--- src/rtl/mem_arbiter.sv ---
// Two-port arbiter in front of a single-port, fixed-latency unified memory.
// Data port has priority; a streak counter lets a waiting instruction fetch in.
module mem_arbiter #(
  parameter int WORD_SIZE   = 16,
  parameter int MEM_LATENCY = 2,
  parameter int STREAK_MAX  = 4
) (
  input  logic                 clk,
  input  logic                 reset,
  input  logic                 i_readM,
  input  logic                 i_writeM,
  input  logic [WORD_SIZE-1:0] i_address,
  input  logic [WORD_SIZE-1:0] i_wdata,
  output logic [WORD_SIZE-1:0] i_rdata,
  output logic                 i_ready,
  input  logic                 d_readM,
  input  logic                 d_writeM,
  input  logic [WORD_SIZE-1:0] d_address,
  input  logic [WORD_SIZE-1:0] d_wdata,
  output logic [WORD_SIZE-1:0] d_rdata,
  output logic                 d_ready,
  output logic                 m_read,
  output logic                 m_write,
  output logic [WORD_SIZE-1:0] m_address,
  output logic [WORD_SIZE-1:0] m_wdata,
  input  logic [WORD_SIZE-1:0] m_rdata,
  output logic                 i_grant,
  output logic                 d_grant,
  output logic                 busy,
  output logic [1:0]           state_dbg
);

  // Request/ready handshake: a port requests by holding readM and/or writeM
  // high (both high means write); the request is latched in IDLE, and the
  // port's ready pulses for one cycle in RESP with rdata already valid. The
  // requester drops or replaces its request at the edge that ends that cycle.

  typedef enum logic [1:0] {
    IDLE   = 2'd0,
    ACCESS = 2'd1,
    RESP   = 2'd2
  } state_t;

  localparam logic [3:0] LAT_M1 = 4'(MEM_LATENCY - 1);
  localparam logic [3:0] SMAX   = 4'(STREAK_MAX);

  state_t state, state_next;
  logic [3:0] counter, counter_next;
  logic [3:0] streak, streak_next;
  logic       owner_d;
  logic       op_write;
  logic [WORD_SIZE-1:0] addr_q, wdata_q, i_rdata_q, d_rdata_q;
  logic       i_pend, d_pend;
  logic       grant_valid, grant_d, capture;

  always_ff @(posedge clk) begin
    if (reset) state <= IDLE;
    else       state <= state_next;
  end

  always_comb begin
    i_pend       = i_readM | i_writeM;
    d_pend       = d_readM | d_writeM;
    state_next   = state;
    counter_next = counter;
    streak_next  = streak;
    grant_valid  = 1'b0;
    grant_d      = 1'b0;
    capture      = 1'b0;
    case (state)
      IDLE: begin
        if (i_pend || d_pend) begin
          grant_valid  = 1'b1;
          // A full streak hands the next slot to a waiting instruction fetch.
          grant_d      = d_pend && !(i_pend && (streak == SMAX));
          counter_next = LAT_M1;
          state_next   = ACCESS;
          if (!grant_d)    streak_next = 4'd0;
          else if (i_pend) streak_next = (streak == SMAX) ? streak : streak + 4'd1;
          else             streak_next = 4'd0;
        end
      end
      ACCESS: begin
        if (counter == 4'd0) begin
          capture      = !op_write;
          counter_next = 4'd0;
          state_next   = RESP;
        end else begin
          counter_next = counter - 4'd1;
        end
      end
      RESP:    state_next = IDLE;
      default: state_next = IDLE;
    endcase
  end

  always_ff @(posedge clk) begin
    if (reset) begin
      counter   <= 4'd0;
      streak    <= 4'd0;
      owner_d   <= 1'b0;
      op_write  <= 1'b0;
      addr_q    <= '0;
      wdata_q   <= '0;
      i_rdata_q <= '0;
      d_rdata_q <= '0;
    end else begin
      counter <= counter_next;
      streak  <= streak_next;
      if (grant_valid) begin
        owner_d  <= grant_d;
        op_write <= grant_d ? d_writeM  : i_writeM;
        addr_q   <= grant_d ? d_address : i_address;
        wdata_q  <= grant_d ? d_wdata   : i_wdata;
      end
      if (capture) begin
        if (owner_d) d_rdata_q <= m_rdata;
        else         i_rdata_q <= m_rdata;
      end
    end
  end

  always_comb begin
    m_read    = (state == ACCESS) && !op_write;
    m_write   = (state == ACCESS) && op_write;
    busy      = (state == ACCESS) || (state == RESP);
    i_grant   = busy && !owner_d;
    d_grant   = busy && owner_d;
    i_ready   = (state == RESP) && !owner_d;
    d_ready   = (state == RESP) && owner_d;
    m_address = addr_q;
    m_wdata   = wdata_q;
    i_rdata   = i_rdata_q;
    d_rdata   = d_rdata_q;
    state_dbg = state;
  end

endmodule

--- config.mk ---
export PLATFORM = asap7
export DESIGN_NAME = mem_arbiter
export DESIGN_NICKNAME = d
export VERILOG_FILES = /design/src/rtl/mem_arbiter.sv
export SDC_FILE = /design/constraint.sdc
export NUM_CORES = 1
export LEC_CHECK = 0
export ABC_AREA = 1
export BUFFER_PORTS_ARGS = -buffer_cell BUFx2_ASAP7_75t_R
export CAP_MARGIN = 40
export CORE_MARGIN = 3
export CORE_UTILIZATION = 45
export CORNER = BC
export DETAILED_ROUTE_END_ITERATION = 8
export PLACE_DENSITY_LB_ADDON = 0.08
export REMOVE_ABC_BUFFERS = 1
export SETUP_SLACK_MARGIN = 40.0
export SLEW_MARGIN = 20
export SYNTH_ARGS = -nofsm -noshare
export SYNTH_HDL_FRONTEND = slang
export SYNTH_SLANG_ARGS = --single-unit
--- constraint.sdc ---
# times in ps, capacitances in fF
create_clock -name clk -period 260 [get_ports clk]
set_clock_uncertainty 20 [all_clocks]
set_input_delay 13 -clock clk [delete_from_list [all_inputs] [get_ports clk]]
set_output_delay 13 -clock clk [all_outputs]
set_load 5 [all_outputs]
--- asap7_excerpts/config.mk ---
# From asap7/config.mk (excerpt)
# The design's config.mk overrides what is set with ?=.
export DONT_USE_CELLS          = *x1p*_ASAP7* *xp*_ASAP7*
export DONT_USE_CELLS          += SDF* ICG*
export IO_PLACER_H             ?= M4
export IO_PLACER_V             ?= M5
export MIN_ROUTING_LAYER       ?= M2
export MIN_CLK_ROUTING_LAYER   ?= M4
export MAX_ROUTING_LAYER       ?= M7
--- asap7_excerpts/tech.lef ---
# From asap7/lef/asap7_tech_1x_201209.lef (excerpt)
LAYER M1
  TYPE ROUTING ;
  DIRECTION VERTICAL ;
  PITCH 0.036 ;
  WIDTH 0.018 ;
END M1
LAYER M2
  TYPE ROUTING ;
  DIRECTION HORIZONTAL ;
  WIDTH 0.018 ;
  PITCH 0.045 0.036 ;
END M2
LAYER M3
  TYPE ROUTING ;
  DIRECTION VERTICAL ;
  PITCH 0.036 ;
  WIDTH 0.018 ;
END M3
LAYER M4
  TYPE ROUTING ;
  DIRECTION HORIZONTAL ;
  PITCH 0.048 ;
  WIDTH 0.024 ;
END M4
LAYER M5
  TYPE ROUTING ;
  DIRECTION VERTICAL ;
  PITCH 0.048 ;
  WIDTH 0.024 ;
END M5
LAYER M6
  TYPE ROUTING ;
  DIRECTION HORIZONTAL ;
  PITCH 0.064 ;
  WIDTH 0.032 ;
END M6
LAYER M7
  TYPE ROUTING ;
  DIRECTION VERTICAL ;
  PITCH 0.064 ;
  WIDTH 0.032 ;
  TYPE ROUTING ;
  DIRECTION VERTICAL ;
END M7
# From asap7/lef/asap7sc7p5t_28_R_1x_220121a.lef (excerpt)
SITE asap7sc7p5t
  CLASS CORE ;
  SIZE 0.054 BY 0.270 ;
END asap7sc7p5t
--- asap7_excerpts/setRC.tcl ---
# From asap7/setRC.tcl (excerpt)
# kohm/um and fF/um, for estimates until the routed wires are extracted.
set_layer_rc -layer M2 -resistance 4.62311E-02 -capacitance 1.84542E-01
set_layer_rc -layer M3 -resistance 3.63251E-02 -capacitance 1.53955E-01
set_layer_rc -layer M4 -resistance 2.03083E-02 -capacitance 1.89434E-01
set_layer_rc -layer M5 -resistance 1.93005E-02 -capacitance 1.71593E-01
set_layer_rc -layer M6 -resistance 1.18619E-02 -capacitance 1.76146E-01
set_layer_rc -layer M7 -resistance 1.25311E-02 -capacitance 1.47030E-01
set_wire_rc -signal -resistance 3.23151E-02 -capacitance 1.73323E-01
set_wire_rc -clock -resistance 5.13971E-02 -capacitance 1.44549E-01
--- asap7_excerpts/cells.lib ---
/* Parts of the Liberty data used for synthesis and timing (excerpt, values as in the source).
   Cells: for some kinds of gate, the type with the most instances after synthesis of run 1. It also
   covers part of the worst setup path after layout of run 1. Delay tables are given for some arcs
   of that path, cut to the rows and columns near its slews and loads. Further tables are examples,
   with their first few index points only. Units and nominal conditions, the same in each file, are
   given once. Everything else is left out. */
/* asap7/lib/NLDM/asap7sc7p5t_AO_RVT_FF_nldm_211120.lib.gz */
library (asap7sc7p5t_AO_RVT_FF_nldm_211120) {
  delay_model : table_lookup;
  capacitive_load_unit (1,ff);
  leakage_power_unit : "1pW";
  time_unit : "1ps";
  voltage_unit : "1V";
  nom_temperature : 0;
  nom_voltage : 0.77;
  operating_conditions (PVT_0P77V_0C) {
    process : 1;
    temperature : 0;
    voltage : 0.77;
  }
  power_lut_template (power_template_7x7_x1) {
    variable_1 : input_transition_time;
    variable_2 : total_output_net_capacitance;
  }
  cell (AOI21x1_ASAP7_75t_R) {
    area : 0.11664;
    leakage_power () {
      value : 80.7926;
    }
    pin (Y) {
      direction : output;
      function : "(!A1 * !B) + (!A2 * !B)";
      internal_power () {
        related_pin : "B";
        when : "(!A1 * !A2)";
        rise_power (power_template_7x7_x1) {
          index_1 ("5, 10");
          index_2 ("0.36, 0.72");
          values ( \
            "0.3248, 0.329582", \
            "0.319334, 0.321987" \
          );
        }
      }
    }
    pin (A1) {
      direction : input;
      capacitance : 1.23979;
    }
    pin (A2) {
      direction : input;
      capacitance : 1.08977;
    }
    pin (B) {
      direction : input;
      capacitance : 1.24162;
    }
  }
}
/* asap7/lib/NLDM/asap7sc7p5t_INVBUF_RVT_FF_nldm_220122.lib.gz */
library (asap7sc7p5t_INVBUF_RVT_FF_nldm_211120) {
  cell (INVx1_ASAP7_75t_R) {
    area : 0.04374;
    leakage_power () {
      value : 32.6162;
    }
    pin (Y) {
      direction : output;
      function : "!A";
    }
    pin (A) {
      direction : input;
      capacitance : 0.683716;
    }
  }
}
/* asap7/lib/NLDM/asap7sc7p5t_SIMPLE_RVT_FF_nldm_211120.lib.gz */
library (asap7sc7p5t_SIMPLE_RVT_FF_nldm_250407) {
  lu_table_template (delay_template_7x7) {
    variable_1 : input_net_transition;
    variable_2 : total_output_net_capacitance;
  }
  cell (AND2x2_ASAP7_75t_R) {
    area : 0.08748;
    cell_leakage_power : 91.3895;
    leakage_power () {
      value : 91.3895;
    }
    pin (Y) {
      direction : output;
      function : "(A * B)";
      timing () {
        related_pin : "A";
        timing_sense : positive_unate;
        timing_type : combinational;
        cell_fall (delay_template_7x7) {
          index_1 ("80, 160");
          index_2 ("1.44, 2.88, 5.76");
          values ( \
            "32.54, 35.0937, 39.1746", \
            "43.3031, 46.1448, 50.5439" \
          );
        }
      }
    }
    pin (A) {
      direction : input;
      capacitance : 0.565527;
    }
    pin (B) {
      direction : input;
      capacitance : 0.577011;
    }
  }
  cell (AND4x1_ASAP7_75t_R) {
    area : 0.10206;
    pin (Y) {
      direction : output;
      function : "(A * B * C * D)";
      timing () {
        related_pin : "C";
        timing_sense : positive_unate;
        timing_type : combinational;
        cell_rise (delay_template_7x7) {
          index_1 ("10, 20, 40");
          index_2 ("5.76, 11.52");
          values ( \
            "38.0986, 53.6316", \
            "39.5331, 55.0666", \
            "42.048, 57.6613" \
          );
        }
      }
    }
    pin (A) {
      direction : input;
      capacitance : 0.65759;
    }
    pin (B) {
      direction : input;
      capacitance : 0.613859;
    }
    pin (C) {
      direction : input;
      capacitance : 0.612111;
    }
    pin (D) {
      direction : input;
      capacitance : 0.630056;
    }
  }
  cell (NAND3x2_ASAP7_75t_R) {
    area : 0.2916;
    pin (Y) {
      direction : output;
      function : "(!A) + (!B) + (!C)";
      timing () {
        related_pin : "A";
        timing_sense : negative_unate;
        timing_type : combinational;
        cell_fall (delay_template_7x7) {
          index_1 ("20, 40, 80");
          index_2 ("23.04, 46.08");
          values ( \
            "31.7062, 54.57", \
            "37.5974, 60.513", \
            "47.4278, 72.4032" \
          );
        }
      }
    }
    pin (A) {
      direction : input;
      capacitance : 2.8911;
    }
    pin (B) {
      direction : input;
      capacitance : 2.82094;
    }
    pin (C) {
      direction : input;
      capacitance : 2.6173;
    }
  }
  cell (NOR2x1_ASAP7_75t_R) {
    area : 0.08748;
    cell_leakage_power : 45.8729;
    leakage_power () {
      value : 45.8729;
    }
    pin (Y) {
      direction : output;
      function : "(!A * !B)";
      timing () {
        related_pin : "A";
        timing_sense : negative_unate;
        timing_type : combinational;
        cell_rise (delay_template_7x7) {
          index_1 ("5, 10, 20");
          index_2 ("0.72, 1.44");
          values ( \
            "6.86443, 8.7756", \
            "8.09743, 10.0696", \
            "9.68593, 12.0373" \
          );
        }
      }
    }
    pin (A) {
      direction : input;
      capacitance : 1.08944;
    }
    pin (B) {
      direction : input;
      capacitance : 1.10419;
    }
  }
}
/* asap7/lib/NLDM/asap7sc7p5t_SEQ_RVT_FF_nldm_220123.lib */
library (asap7sc7p5t_SEQ_RVT_FF_nldm_220123) {
  lu_table_template (delay_template_7x7) {
    variable_1 : input_net_transition;
    variable_2 : total_output_net_capacitance;
  }
  power_lut_template (passive_power_template_7x1) {
    variable_1 : input_transition_time;
  }
  cell (DFFHQNx1_ASAP7_75t_R) {
    area : 0.2916;
    leakage_power () {
      value : 150.698;
    }
    pin (QN) {
      direction : output;
      function : "IQN";
      timing () {
        related_pin : "CLK";
        timing_sense : non_unate;
        timing_type : rising_edge;
        cell_rise (delay_template_7x7) {
          index_1 ("5, 10, 20, 40");
          index_2 ("2.88, 5.76, 11.52");
          values ( \
            "42.5329, 51.6495, 67.6078", \
            "44.0722, 53.2093, 69.1807", \
            "46.6707, 55.7888, 71.7458", \
            "50.3807, 59.4977, 75.4545" \
          );
        }
      }
    }
    pin (CLK) {
      direction : input;
      capacitance : 0.52201;
      internal_power () {
        when : "(!D * !QN)";
        fall_power (passive_power_template_7x1) {
          index_1 ("5, 10, 20");
          values ( \
            "0.729938, 0.724046, 0.718802" \
          );
        }
      }
    }
    pin (D) {
      direction : input;
      capacitance : 0.62135;
    }
    ff (IQN,IQNN) {
      clocked_on : "CLK";
      next_state : "!D";
    }
  }
}
### Use of the excerpt's cells after synthesis of run 1

Instances and area:

| library cell | number | area (um^2) |
|---|---|---|
| DFFHQNx1 | 76 | 22.162 |
| AOI21x1 | 74 | 8.631 |
| INVx1 | 74 | 3.237 |
| NOR2x1 | 42 | 3.674 |
| AND2x2 | 35 | 3.062 |
| NAND3x2 | 2 | 0.583 |
| AND4x1 | 2 | 0.204 |
| other types (19) | 169 | 19.450 |
| all cells | 474 | 61.003 |

### Worst setup path after layout of run 1, arc by arc

With extracted wires. A load is pins plus wire; the timer also models wire resistance, so a delay can differ from the table's value at that load.

| launch | value |
|---|---|
| kind | flip-flop to flip-flop |
| clock arrival at the launching flip-flop | 47.4 ps |

Arcs:

| library cell | timing arc | edges | wire delay to the input (ps) | input transition (ps) | fanout | output load (fF) | arc delay (ps) |
|---|---|---|---|---|---|---|---|
| DFFHQNx1 | CLK->QN | rise->rise | 0.0 | 18.5 | 5 | 4.26 | 50.5 |
| AND4x1 | C->Y | rise->rise | 0.2 | 34.7 | 5 | 8.44 | 48.4 |
| NAND3x2 | A->Y | rise->fall | 0.4 | 57.2 | 32 | 29.50 | 43.9 |
| AND2x2 | A->Y | fall->fall | 12.0 | 92.2 | 1 | 1.11 | 33.6 |
| NOR2x1 | A->Y | fall->rise | 0.0 | 9.2 | 1 | 0.83 | 8.2 |

| at the end point | value |
|---|---|
| arrival | 244.7 ps |
| data required time | 278.9 ps |
| setup slack | 34.2 ps |

==> Flow_metrics.wiki, run 1 <==
{| class="wikitable"
! Metric !! Value
|-
| Fin nets || 1,021
|-
| Final critical path time including I/O delays and setup || ~230 ps
|-
| Largest buffer count on any clock path || 2
|-
| Detail Route Antenna Nets || 0
|-
| Achievable frequency || between 4000 and 5000 MHz
|-
| Reported max-cap violation count || 0
|-
| M3 Routed Length || between 900 and 1000 µm
|-
| Kind of critical path || flip-flop to flip-flop
|-
| Min-Delay Path Class || input pin to flip-flop
|-
| Post-synthesis cell type with the largest combined area || DFFHQNx1_ASAP7_75t_R
|-
| Clock tree root driver cell || BUFx4_ASAP7_75t_R
|-
| Vias post-DR || around 6,000
|-
| Boundary Pins || 159
|-
| WP data arrival || between 200 and 250 ps
|-
| Iter 0 DRT Violations || between 100 and 150
|-
| Num CTS Buffers || 9
|-
| Net Sw Frac || around a third
|-
| Result of the run || finished with violations
|-
| Number of global-route vias before repair || ~5,200
|-
| Most used DFF post-synth || DFFHQNx1_ASAP7_75t_R
|-
| Final routed wire length divided by cell count || between 1.5 and 2 µm
|-
| Reported net switching power || about 580 µW
|-
| Post-route total power || ~1700 µW
|-
| Unrepaired setup endpoints after global routing || true
|-
| Area of the mapped netlist || 61.0 µm²
|-
| WL M2 || ~610 µm
|-
| Distinct cells, synth || 26
|-
| Crit path capture type || flip-flop
|-
| Number of antenna repair diodes || 0
|-
| Flop and latch count out of synthesis || 76
|-
| Internal Dissipation || 1110 µW
|-
| Synthesized netlist cell count || approximately 470
|-
| Rel. slew slack || between 60 and 70%
|-
| Global-route wire length before repair || ~2600 µm
|-
| Violated checks || negative hold slack
|-
| Total clock sinks || between 70 and 80
|-
| M4 wirelength from detailed routing || around 340 µm
|-
| Share of power burned in the clock network || 26.3%
|-
| Overall overflow remaining after global route || 0
|-
| Post-synth ARST share || 0%
|-
| Most common cell in the synthesized netlist || DFFHQNx1_ASAP7_75t_R
|-
| I/O Buffers || ~160
|-
| Global routing usage summed across all routing layers || around 6.6%
|-
| Critical Path RT || approximately 280 ps
|-
| Yosys warnings || 1
|-
| Top post-synthesis cells by area || DFFHQNx1_ASAP7_75t_R, AOI21x1_ASAP7_75t_R, NAND3x1_ASAP7_75t_R, OAI21x1_ASAP7_75t_R, NOR2x1_ASAP7_75t_R
|-
| Overall die width || 17.6 µm
|-
| Worst voltage drop across the vdd grid || 6290 µV
|-
| Power per Cell Area || between 15,000 and 20,000 nW/µm²
|-
| Leakage power of the design || ~0.057 µW
|-
| Sum of net half-perimeters after detailed placement || between 1000 and 1500 µm
|-
| Fin Setup TNS || 0 ps
|-
| Actual transition at the worst max-transition pin || 115 ps
|-
| Pin count of the biggest net entering global routing || 41
|-
| Post-synthesis area per instance || roughly 0.13 µm²
|-
| Total die area || slightly above 300 µm²
|-
| Final Hold Viols || 20
|-
| Top cells by count, synth || DFFHQNx1_ASAP7_75t_R, AOI21x1_ASAP7_75t_R, INVx1_ASAP7_75t_R, NOR2x1_ASAP7_75t_R, AO21x1_ASAP7_75t_R
|-
| Total setup violations reported at the end of the flow || 0
|-
| Clock latency of the later-clocked register in the worst-skew pair || approximately 48 ps
|-
| Combinational power share || between 40% and 50%
|-
| Remaining routing DRC violations || 0
|-
| Sequential area share after synthesis || a little over a third
|-
| Gpl congestion || between 0.5 and 0.6
|-
| Placement Rows || 42
|-
| Power share of the sequential group || about 33%
|-
| Final WL || around 2000 µm
|-
| Fraction of layout instances using a drive strength above 1 || 58.8%
|-
| Core area || about 130 µm²
|-
| Post-DR vias/cell || 5.85
|-
| Part of the cycle the worst path needs || between 80% and 90%
|-
| Biggest fanout along the worst timing path || 32
|-
| Number of detailed-routing iterations run before antenna repair || 4
|-
| H-tree depth || 3
|-
| Crit path launch type || flip-flop
|-
| Worst-path clk slew || 21 ps
|-
| Area overhead of the layout relative to synthesis || 61.5%
|-
| CTS tree || built
|-
| Height of the die || between 15 and 20 µm
|-
| Total count of max-transition violations in the final report || 0
|-
| Area share of the largest cell type after synthesis || 36.3%
|-
| Initial core utilization || a little under half
|-
| Worst-case hold slack || -4.02 ps
|}
-- layer usage --
| layer | track usage, % | up-vias | part of all wire, % |
|---|---|---|---|
| M2 | 11.5 | 3043 | 30 |
| M4 | 6.01 | 112 | 17 |
| M5 | 3.40 | 4 | 7.5 |
| M7 | 0 | - | 0 |
| M1 | - | 2432 | - |
| M6 | 0 | 4 | 0 |
| M3 | 12.1 | 392 | 46 |
-- path summary, 6_finish.rpt --
check             start    endpoint  slack (ps)  cells past startpoint
max          counter[0]  i_rdata[4]          34                      4
min          d_wdata[1]  m_wdata[1]          -4                      6
max reg2reg  counter[0]  i_rdata[4]          34                      4
min reg2reg  m_wdata[9]  m_wdata[9]          26                      2
-- state kept, by name (all words and copies together) (netlist names) --
register,cells
counter,4
m_wdata,16
d_rdata,16
state_dbg,2
m_address,16
owner_d,1
i_rdata,16
streak,4
op_write,1
-- layout by cell type, fill, tap and decap left out, drive strengths merged --
cell type / n
AND4: 2
XOR2: 3
INV: 79
AOI21: 74
XNOR2: 1
NAND3: 36
NAND2: 10
AOI211: 2
NOR2: 42
AO21: 36
BUF: 498
OA21: 4
DFFHQN: 76
AND3: 6
OAI21: 33
AND2: 37
NOR3: 1
-- layout make-up --
class / instances / area (µm²)
clock buffer: 14 / 2.58
multi-input combinational: 287 / 31.9
clock inverter: 2 / 0.146
tap: 84 / 2.45
timing repair buffer: 484 / 35.8
inverter: 77 / 3.46
sequential: 76 / 22.2
fill: 570 / 33.1
-- power by group through the flow --
stage	Sequential, µW	Combinational, µW	Clock (µW)
3_5_place_dp	577	554	0
5_1_grt	565	715	462
3_3_place_gp	576	550	0
2_1_floorplan	572	409	0
6_report	562	686	446
4_1_cts	560	615	450
-- cells by family (layout without fill, tap and decap cells) --
logic type | after synthesis | count (layout) | share of synthesized area (%)
buf+inv | 111 | 577 | 11.4
compound gates | 149 | 149 | 26.9
flops | 76 | 76 | 36.3
xor+xnor | 4 | 4 | 1.05
simple gates | 134 | 134 | 24.4
-- through the flow --
| stage | cells | setup WS (ps) | utilization [%] | cell area, µm² |
|---|---|---|---|---|
| 6_report | 1024 | 34.2 | 74.8 | 98.5 |
| 5_1_grt | 1024 | 26.1 | 74.8 | 98.5 |
| 4_1_cts | 853 | 35.8 | 65.3 | 86.0 |
| 3_5_place_dp | 693 | 35.4 | 55.3 | 72.8 |
| 3_3_place_gp | 693 | 37.3 | 55.3 | 72.8 |
| 2_1_floorplan | 440 | -115 | - | 57.5 |
-- critical path: stages, from the launching register on --
cell and delay, ps:
DFFHQNx1_ASAP7_75t_R 51, AND4x1_ASAP7_75t_R 48, NAND3x2_ASAP7_75t_R 44, AND2x2_ASAP7_75t_R 34, NOR2x1_ASAP7_75t_R 8
-- what timing repair did --
item	CTS	global route
endpoints found under the hold margin	75	56
endpoints found under the setup margin	20	49
resized for setup	0	2
hold buffers	144	171
setup buffers	0	0
cloned	0	0
No activity file was read; power rests on OpenSTA's default activity.
==> run 2, diff against run 1 <==
- clock period: 260 -> 200 ps (I/O delays scaled with it)
==> Flow_metrics.wiki, run 2 (synthesized netlist as in run 1, its figures left out) <==
{| class="wikitable"
! Metric !! Value
|-
| Result of the run || finished with violations (unchanged)
|-
| Violated checks || negative setup slack (was negative hold slack)
|-
| Biggest fanout along the worst timing path || 6 (was 32)
|-
| Reported max-cap violation count || 0 (unchanged)
|-
| Post-route cell area || 109 µm² (was 98.5 µm²)
|-
| Number of antenna repair diodes || 0 (unchanged)
|-
| Part of the cycle the worst path needs || 100% (was 86.9%)
|-
| Global routing usage summed across all routing layers || 7.29% (was 6.64%)
|-
| Layout Cells excl Fill || 1,095 (was 1,024)
|-
| Total die area || 311 µm² (unchanged)
|-
| Worst-case hold slack || 3.40 ps (was -4.02 ps)
|-
| Fraction of layout instances using a drive strength above 1 || 62.1% (was 58.8%)
|-
| Final Hold Viols || 0 (was 20)
|-
| Total clock sinks || 76 (unchanged)
|-
| Fin nets || 1,092 (was 1,021)
|-
| Kind of critical path || flip-flop to flip-flop (unchanged)
|-
| Overall die width || 17.6 µm (unchanged)
|-
| CTS tree || built (unchanged)
|-
| Gpl congestion || 0.549 (was 0.541)
|-
| Cell total after placement || 713 (was 693)
|-
| WL M2 || 728 µm (was 606 µm)
|-
| Placement Rows || 42 (unchanged)
|-
| Final WL || 2500 µm (was 2020 µm)
|-
| Actual transition at the worst max-transition pin || 77.9 ps (was 115 ps)
|-
| Final routed wire length divided by cell count || 2.28 µm (was 1.98 µm)
|-
| Critical Path RT || 218 ps (was 279 ps)
|-
| Min-Delay Path Class || input pin to flip-flop (unchanged)
|-
| Sum of net half-perimeters after detailed placement || 1310 µm (was 1270 µm)
|-
| Number of global-route vias before repair || 5,452 (was 5,157)
|-
| Clock tree root driver cell || BUFx4_ASAP7_75t_R (unchanged)
|-
| Vias post-DR || 6,753 (was 5,987)
|-
| DP Area || 74.9 µm² (was 72.8 µm²)
|-
| Post-DR vias/cell || 6.17 (was 5.85)
|-
| Global-route wire length before repair || 2840 µm (was 2600 µm)
|-
| Worst voltage drop across the vdd grid || 8510 µV (was 6290 µV)
|-
| Iter 0 DRT Violations || 91 (was 133)
|-
| Boundary Pins || 159 (unchanged)
|-
| Clock latency of the later-clocked register in the worst-skew pair || 47 ps (was 48 ps)
|-
| Crit path capture type || flip-flop (unchanged)
|-
| Num CTS Buffers || 9 (unchanged)
|-
| M3 Routed Length || 1220 µm (was 926 µm)
|-
| Largest buffer count on any clock path || 2 (unchanged)
|-
| WP data arrival || 218 ps (was 245 ps)
|-
| Power per Cell Area || 20,500 nW/µm² (was 17,200 nW/µm²)
|-
| Final critical path time including I/O delays and setup || 201 ps (was 226 ps)
|-
| M4 wirelength from detailed routing || 366 µm (was 338 µm)
|-
| Height of the die || 17.6 µm (unchanged)
|-
| Number of detailed-routing iterations run before antenna repair || 4 (unchanged)
|-
| I/O Buffers || 158 (unchanged)
|-
| Overall overflow remaining after global route || 0 (unchanged)
|-
| Remaining routing DRC violations || 0 (unchanged)
|-
| Achievable frequency || 4990 MHz (was 4430 MHz)
|-
| Fin Setup TNS || -0.689 ps (was 0 ps)
|-
| Unrepaired setup endpoints after global routing || true (unchanged)
|-
| Total setup violations reported at the end of the flow || 3 (was 0)
|-
| Core area || 132 µm² (unchanged)
|-
| Setup slack of the critical path after layout || -0.504 ps (was 34.2 ps)
|-
| Most common library cell in the layout ignoring fill and taps || BUFx2_ASAP7_75t_R (unchanged)
|-
| Total count of max-transition violations in the final report || 0 (unchanged)
|-
| Pin count of the biggest net entering global routing || 29 (was 41)
|-
| H-tree depth || 3 (unchanged)
|-
| Area overhead of the layout relative to synthesis || 78.5% (was 61.5%)
|-
| Initial core utilization || 46.3% (unchanged)
|-
| Worst-path clk slew || 19 ps (was 21 ps)
|-
| Detail Route Antenna Nets || 0 (unchanged)
|-
| Most frequent cells in the layout || BUFx2_ASAP7_75t_R, DFFHQNx1_ASAP7_75t_R, AOI21x1_ASAP7_75t_R, INVx1_ASAP7_75t_R, NOR2x1_ASAP7_75t_R (was BUFx2_ASAP7_75t_R, INVx1_ASAP7_75t_R, AOI21x1_ASAP7_75t_R, DFFHQNx1_ASAP7_75t_R, NOR2x1_ASAP7_75t_R)
|-
| Leakage power of the design || 0.0696 µW (was 0.0574 µW)
|-
| Rel. slew slack || 75.7% (was 64.1%)
|-
| Crit path launch type || flip-flop (unchanged)
|}
-- run 2: cell count changes in the layout (fill, tap and decap cells not counted), moves of 3 or more --
cell | previous run | this run
AND2x2_ASAP7_75t_R | 35 | 9
BUFx6f_ASAP7_75t_R | 6 | 34
BUFx4f_ASAP7_75t_R | 1 | 6
AND2x4_ASAP7_75t_R | 2 | 28
BUFx12f_ASAP7_75t_R | 0 | 8
BUFx2_ASAP7_75t_R | 473 | 489
BUFx3_ASAP7_75t_R | 5 | 19
BUFx24_ASAP7_75t_R | 3 | 0
-- run 2: final timing paths --
path	start	end	slack (ps)	cells after the start
worst min register to register	m_wdata[5]	m_wdata[5]	26	2
worst min-delay path	i_wdata[14]	m_wdata[14]	3	7
worst max-delay path	state_dbg[0]	m_wdata[0]	-0.5	8
worst max register to register	state_dbg[0]	m_wdata[0]	-0.5	8
-- run 2: layout make-up --
cell class | count | area, µm²
clock buffer | 16 | 1.79
timing repair inverter | 2 | 0.204
timing repair buffer | 553 | 45.0
sequential | 76 | 22.2
inverter | 77 | 3.57
multi-input combinational | 287 | 33.8
fill | 494 | 22.8
tap | 84 | 2.45
-- run 2: power by group --
group | total [µW] | leakage, µW | switching [µW] | internal, µW
registers | 729 | 0.0123 | 47.6 | 682
clock network | 411 | 0.00140 | 200 | 212
logic | 1100 | 0.0559 | 559 | 537
total | 2240 | 0.0696 | 806 | 1430
-- run 2: layer usage --
layer / GRT usage (%) / vias to the layer above / part of all wire [%]
M1: - / 2573 / -
M2: 13.2 / 3521 / 29
M3: 14.1 / 512 / 49
M4: 5.52 / 131 / 15
M5: 3.03 / 8 / 7.1
M6: 0 / 8 / 0
M7: 0 / - / 0
-- run 2: per-stage QoR --
stage               util (%)  power [µW]  setup slack [ps]
CTS                     71.7        2100              6.89
detailed placement      56.9        1500              11.4
finish                  82.7        2240            -0.504
floorplan                  -        1270              -175
global route            82.7        2290             -1.77
global placement        56.9        1490              11.6
-- run 2: worst max-delay path, cell delays in order, from the launching register on --
cell and delay (ps):
DFFHQNx1_ASAP7_75t_R 42, BUFx3_ASAP7_75t_R 17, BUFx3_ASAP7_75t_R 13, AND2x4_ASAP7_75t_R 15, AND2x4_ASAP7_75t_R 23, INVx5_ASAP7_75t_R 11
BUFx6f_ASAP7_75t_R 17, AO21x1_ASAP7_75t_R 18, AOI21x1_ASAP7_75t_R 11
-- run 2: what timing repair did --
action / in CTS / in global routing
gates cloned: 13 / 0
setup buffers: 13 / 4
hold buffers: 153 / 183
endpoints found under the hold margin: 76 / 33
pin swaps: 23 / 35
setup endpoints to repair: 83 / 83
resized for setup: 107 / 23
==> run 3, diff against run 2 <==
- ABC_AREA: 1 -> unset
==> Flow_metrics.wiki, run 3 <==
{| class="wikitable"
! Metric !! Value
|-
| Rel. slew slack || 85.5% (was 75.7%)
|-
| Biggest fanout along the worst timing path || 20 (was 6)
|-
| M3 usage || 13.8% (was 14.1%)
|-
| Distinct cells, synth || 31 (was 26)
|-
| Critical Path RT || 226 ps (was 218 ps)
|-
| Core area || 120 µm² (was 132 µm²)
|-
| Boundary Pins || 159 (unchanged)
|-
| Sum of net half-perimeters after detailed placement || 1290 µm (was 1310 µm)
|-
| Final Hold Viols || 0 (unchanged)
|-
| Pin count of the biggest net entering global routing || 30 (was 29)
|-
| Top post-synthesis cells by area || DFFHQNx1_ASAP7_75t_R, OA211x2_ASAP7_75t_R, OR2x2_ASAP7_75t_R, OA21x2_ASAP7_75t_R, OR4x1_ASAP7_75t_R (was DFFHQNx1_ASAP7_75t_R, AOI21x1_ASAP7_75t_R, NAND3x1_ASAP7_75t_R, OAI21x1_ASAP7_75t_R, NOR2x1_ASAP7_75t_R)
|-
| Num CTS Buffers || 9 (unchanged)
|-
| Area of the mapped netlist || 55.4 µm² (was 61.0 µm²)
|-
| Reported max-cap violation count || 0 (unchanged)
|-
| Number of global-route vias before repair || 5,269 (was 5,452)
|-
| I/O Buffers || 158 (unchanged)
|-
| Largest stage delay on the critical path || 41 ps (was 42 ps)
|-
| Number of antenna repair diodes || 0 (unchanged)
|-
| Total count of max-transition violations in the final report || 0 (unchanged)
|-
| Buffer and inverter count on the worst path || 2 (was 4)
|-
| Part of the cycle the worst path needs || 99.0% (was 100%)
|-
| Iter 0 DRT Violations || 104 (was 91)
|-
| Worst-path clk slew || 19 ps (about the same)
|-
| Share of the core filled with cells in the final layout || 77.2% (was 82.7%)
|-
| Final WL || 2100 µm (was 2500 µm)
|-
| M4 wirelength from detailed routing || 345 µm (was 366 µm)
|-
| Share of power burned in the clock network || 18.1% (was 18.4%)
|-
| Area of all sequential standard cells || 22.2 µm² (about the same)
|-
| Actual transition at the worst max-transition pin || 46.3 ps (was 77.9 ps)
|-
| Net Sw Frac || 33.7% (was 36.0%)
|-
| Fin nets || 955 (was 1,092)
|-
| Depth of the worst register-to-register path || 6 (was 8)
|-
| Detail Route Antenna Nets || 0 (unchanged)
|-
| Power per Cell Area || 21,000 nW/µm² (was 20,500 nW/µm²)
|-
| Most frequent cells in the layout || BUFx2_ASAP7_75t_R, DFFHQNx1_ASAP7_75t_R, INVx1_ASAP7_75t_R, OA211x2_ASAP7_75t_R, OR2x2_ASAP7_75t_R (was BUFx2_ASAP7_75t_R, DFFHQNx1_ASAP7_75t_R, AOI21x1_ASAP7_75t_R, INVx1_ASAP7_75t_R, NOR2x1_ASAP7_75t_R)
|-
| Overall overflow remaining after global route || 0 (unchanged)
|-
| Power share of the sequential group || 36.3% (was 32.6%)
|-
| Combinational power share || 45.6% (was 49.0%)
|-
| WL M2 || 628 µm (was 728 µm)
|-
| Synthesized netlist cell count || 439 (was 474)
|-
| H-tree depth || 3 (unchanged)
|-
| Height of the die || 17.1 µm (was 17.6 µm)
|-
| Placement Rows || 40 (was 42)
|-
| Most common library cell in the layout ignoring fill and taps || BUFx2_ASAP7_75t_R (unchanged)
|-
| Post-DR vias/cell || 6.37 (was 6.17)
|-
| Result of the run || finished clean (was finished with violations)
|-
| Area overhead of the layout relative to synthesis || 66.7% (was 78.5%)
|-
| Final routed wire length divided by cell count || 2.20 µm (was 2.28 µm)
|-
| Critical path origin || state_dbg[0] (unchanged)
|-
| Overall die width || 17.1 µm (was 17.6 µm)
|-
| Yosys warnings || 1 (unchanged)
|-
| M4 demand-to-capacity share in global routing || 6.07% (was 5.52%)
|-
| Vias post-DR || 6,074 (was 6,753)
|-
| Min-Delay Path Class || input pin to flip-flop (unchanged)
|-
| Fraction of layout instances using a drive strength above 1 || 76.2% (was 62.1%)
|-
| Flop-to-flop setup slack || 2 ps (was -0.5 ps)
|-
| Final critical path time including I/O delays and setup || 198 ps (was 201 ps)
|-
| Worst path cell trace || BUFx3, AND2x4, OAI21x1, BUFx6f, OR4x1, OA211x2 (was BUFx3, BUFx3, AND2x4, AND2x4, INVx5, BUFx6f, AO21x1, AOI21x1)
|-
| Cell with the largest stage delay on the worst path || DFFHQNx1_ASAP7_75t_R (unchanged)
|-
| Fill cell count || 524 (was 494)
|-
| Global routing usage summed across all routing layers || 7.60% (was 7.29%)
|-
| Largest buffer count on any clock path || 2 (unchanged)
|-
| Unrepaired setup endpoints after global routing || true (unchanged)
|-
| Crit path capture type || flip-flop (unchanged)
|-
| Total die area || 292 µm² (was 311 µm²)
|-
| M3 Routed Length || 963 µm (was 1220 µm)
|-
| Achievable frequency || 5050 MHz (was 4990 MHz)
|-
| Grt peak-use layer || M2 (was M3)
|-
| Reported net switching power || 654 µW (was 806 µW)
|-
| Fin Setup TNS || 0 ps (was -0.689 ps)
|-
| Top cells by count, synth || DFFHQNx1_ASAP7_75t_R, INVx1_ASAP7_75t_R, OA211x2_ASAP7_75t_R, OR2x2_ASAP7_75t_R, OA21x2_ASAP7_75t_R (was DFFHQNx1_ASAP7_75t_R, AOI21x1_ASAP7_75t_R, INVx1_ASAP7_75t_R, NOR2x1_ASAP7_75t_R, AO21x1_ASAP7_75t_R)
|-
| Clock latency of the later-clocked register in the worst-skew pair || 48 ps (was 47 ps)
|-
| Area of combinational cells with multiple inputs || 28.3 µm² (was 33.8 µm²)
|-
| WP data arrival || 224 ps (was 218 ps)
|-
| Worst voltage drop across the vdd grid || 14,400 µV (was 8510 µV)
|-
| Post-synthesis area per instance || 0.126 µm² (was 0.129 µm²)
|-
| Layout Cells excl Fill || 954 (was 1,095)
|-
| WP depth || 6 (was 8)
|-
| Post-synthesis cell type with the largest combined area || DFFHQNx1_ASAP7_75t_R (unchanged)
|-
| Remaining routing DRC violations || 0 (unchanged)
|-
| Crit path launch type || flip-flop (unchanged)
|-
| Total setup violations reported at the end of the flow || 0 (was 3)
|-
| Flop and latch count out of synthesis || 76 (unchanged)
|-
| Most used DFF post-synth || DFFHQNx1_ASAP7_75t_R (unchanged)
|-
| Post-synth ARST share || 0% (unchanged)
|-
| Number of detailed-routing iterations run before antenna repair || 5 (was 4)
|-
| Family with the most delay on the worst path || simple AND/OR/NAND/NOR gates (was buffers and inverters)
|-
| Startpoint of the worst-slack reg-to-reg timing path || state_dbg[0] (unchanged)
|-
| Gpl congestion || 0.538 (was 0.549)
|-
| Depth of the worst hold-timing path || 5 (was 7)
|-
| Most common cell in the synthesized netlist || DFFHQNx1_ASAP7_75t_R (unchanged)
|-
| Clock tree root driver cell || BUFx4_ASAP7_75t_R (unchanged)
|-
| CTS tree || built (unchanged)
|-
| Initial core utilization || 46.3% (about the same)
|-
| Routing usage on M2 || 14.0% (was 13.2%)
|-
| Internal Dissipation || 1290 µW (was 1430 µW)
|-
| Area share of the largest cell type after synthesis || 40.0% (was 36.3%)
|-
| Global-route wire length before repair || 2780 µm (was 2840 µm)
|-
| Worst-case hold slack || 1.11 ps (was 3.40 ps)
|-
| Kind of critical path || flip-flop to flip-flop (unchanged)
|-
| Leakage power of the design || 0.0619 µW (was 0.0696 µW)
|-
| Cell total after placement || 672 (was 713)
|-
| Sequential area share after synthesis || 40.0% (was 36.3%)
|-
| Startpoint of the most critical hold path || d_wdata[9] (was i_wdata[14])
|-
| Total clock sinks || 76 (unchanged)
|}
run 3: metrics by stage:
stage	instance area, µm²	total power [µW]	setup WS [ps]
CTS	83.6	1870	6.95
finish	92.3	1940	2.01
detailed placement	69.1	1420	0.643
floorplan	52.4	1220	-87.6
global placement	69.1	1420	3.00
global route	92.3	1990	-3.18
run 3: worst reg2reg max path, delay by kind of cell (launching register included):
family / cells / stage delay (ps)
buffers and inverters: 2 / 39
AOI/OAI and AO/OA: 2 / 42
DFF: 1 / 41
and+or+nand+nor: 2 / 55
run 3: routing by layer:
layer / up-vias / share of wire [%]
M1: 2376 / -
M2: 3092 / 30
M3: 498 / 46
M4: 108 / 16
M5: 0 / 7.6
M6: 0 / 0
M7: - / 0
run 3: cell families (layout without fill, tap and decap cells):
kind of cell | count (synthesis) | in the layout | synth area share (%)
buf+inv | 108 | 537 | 11.5
simple gates | 136 | 142 | 24.2
xor+xnor | 3 | 3 | 0.868
flops | 76 | 76 | 40.0
compound gates | 116 | 116 | 23.4
run 3: power groups by stage:
| stage | registers [µW] | clock network, µW | logic [µW] |
|---|---|---|---|
| floorplan | 731 | 0 | 491 |
| global placement | 725 | 0 | 695 |
| detailed placement | 725 | 0 | 698 |
| CTS | 704 | 352 | 813 |
| global route | 708 | 368 | 917 |
| finish | 706 | 351 | 886 |
run 3: layout make-up:
| class | count | area share (%) |
|---|---|---|
| Clock inverter | 4 | 0.316 |
| Clock buffer | 12 | 1.28 |
| Tap cell | 80 | 2.53 |
| Multi-Input combinational cell | 261 | 30.6 |
| Sequential cell | 76 | 24.0 |
| Timing Repair Buffer | 446 | 37.5 |
| Inverter | 75 | 3.73 |
run 3: repair_timing:
item / in CTS / in global routing
endpoints found under the setup margin: 80 / 84
pin swaps: 8 / 13
gates cloned: 5 / 1
hold endpoints to repair: 72 / 34
hold buffers: 143 / 102
setup buffers: 13 / 2
resized for setup: 30 / 25
run 3: final timing paths:
check,to
worst max-delay path,m_wdata[5]
worst max register to register,m_wdata[5]
worst min-delay path,m_wdata[9]
worst min register to register,counter[3]
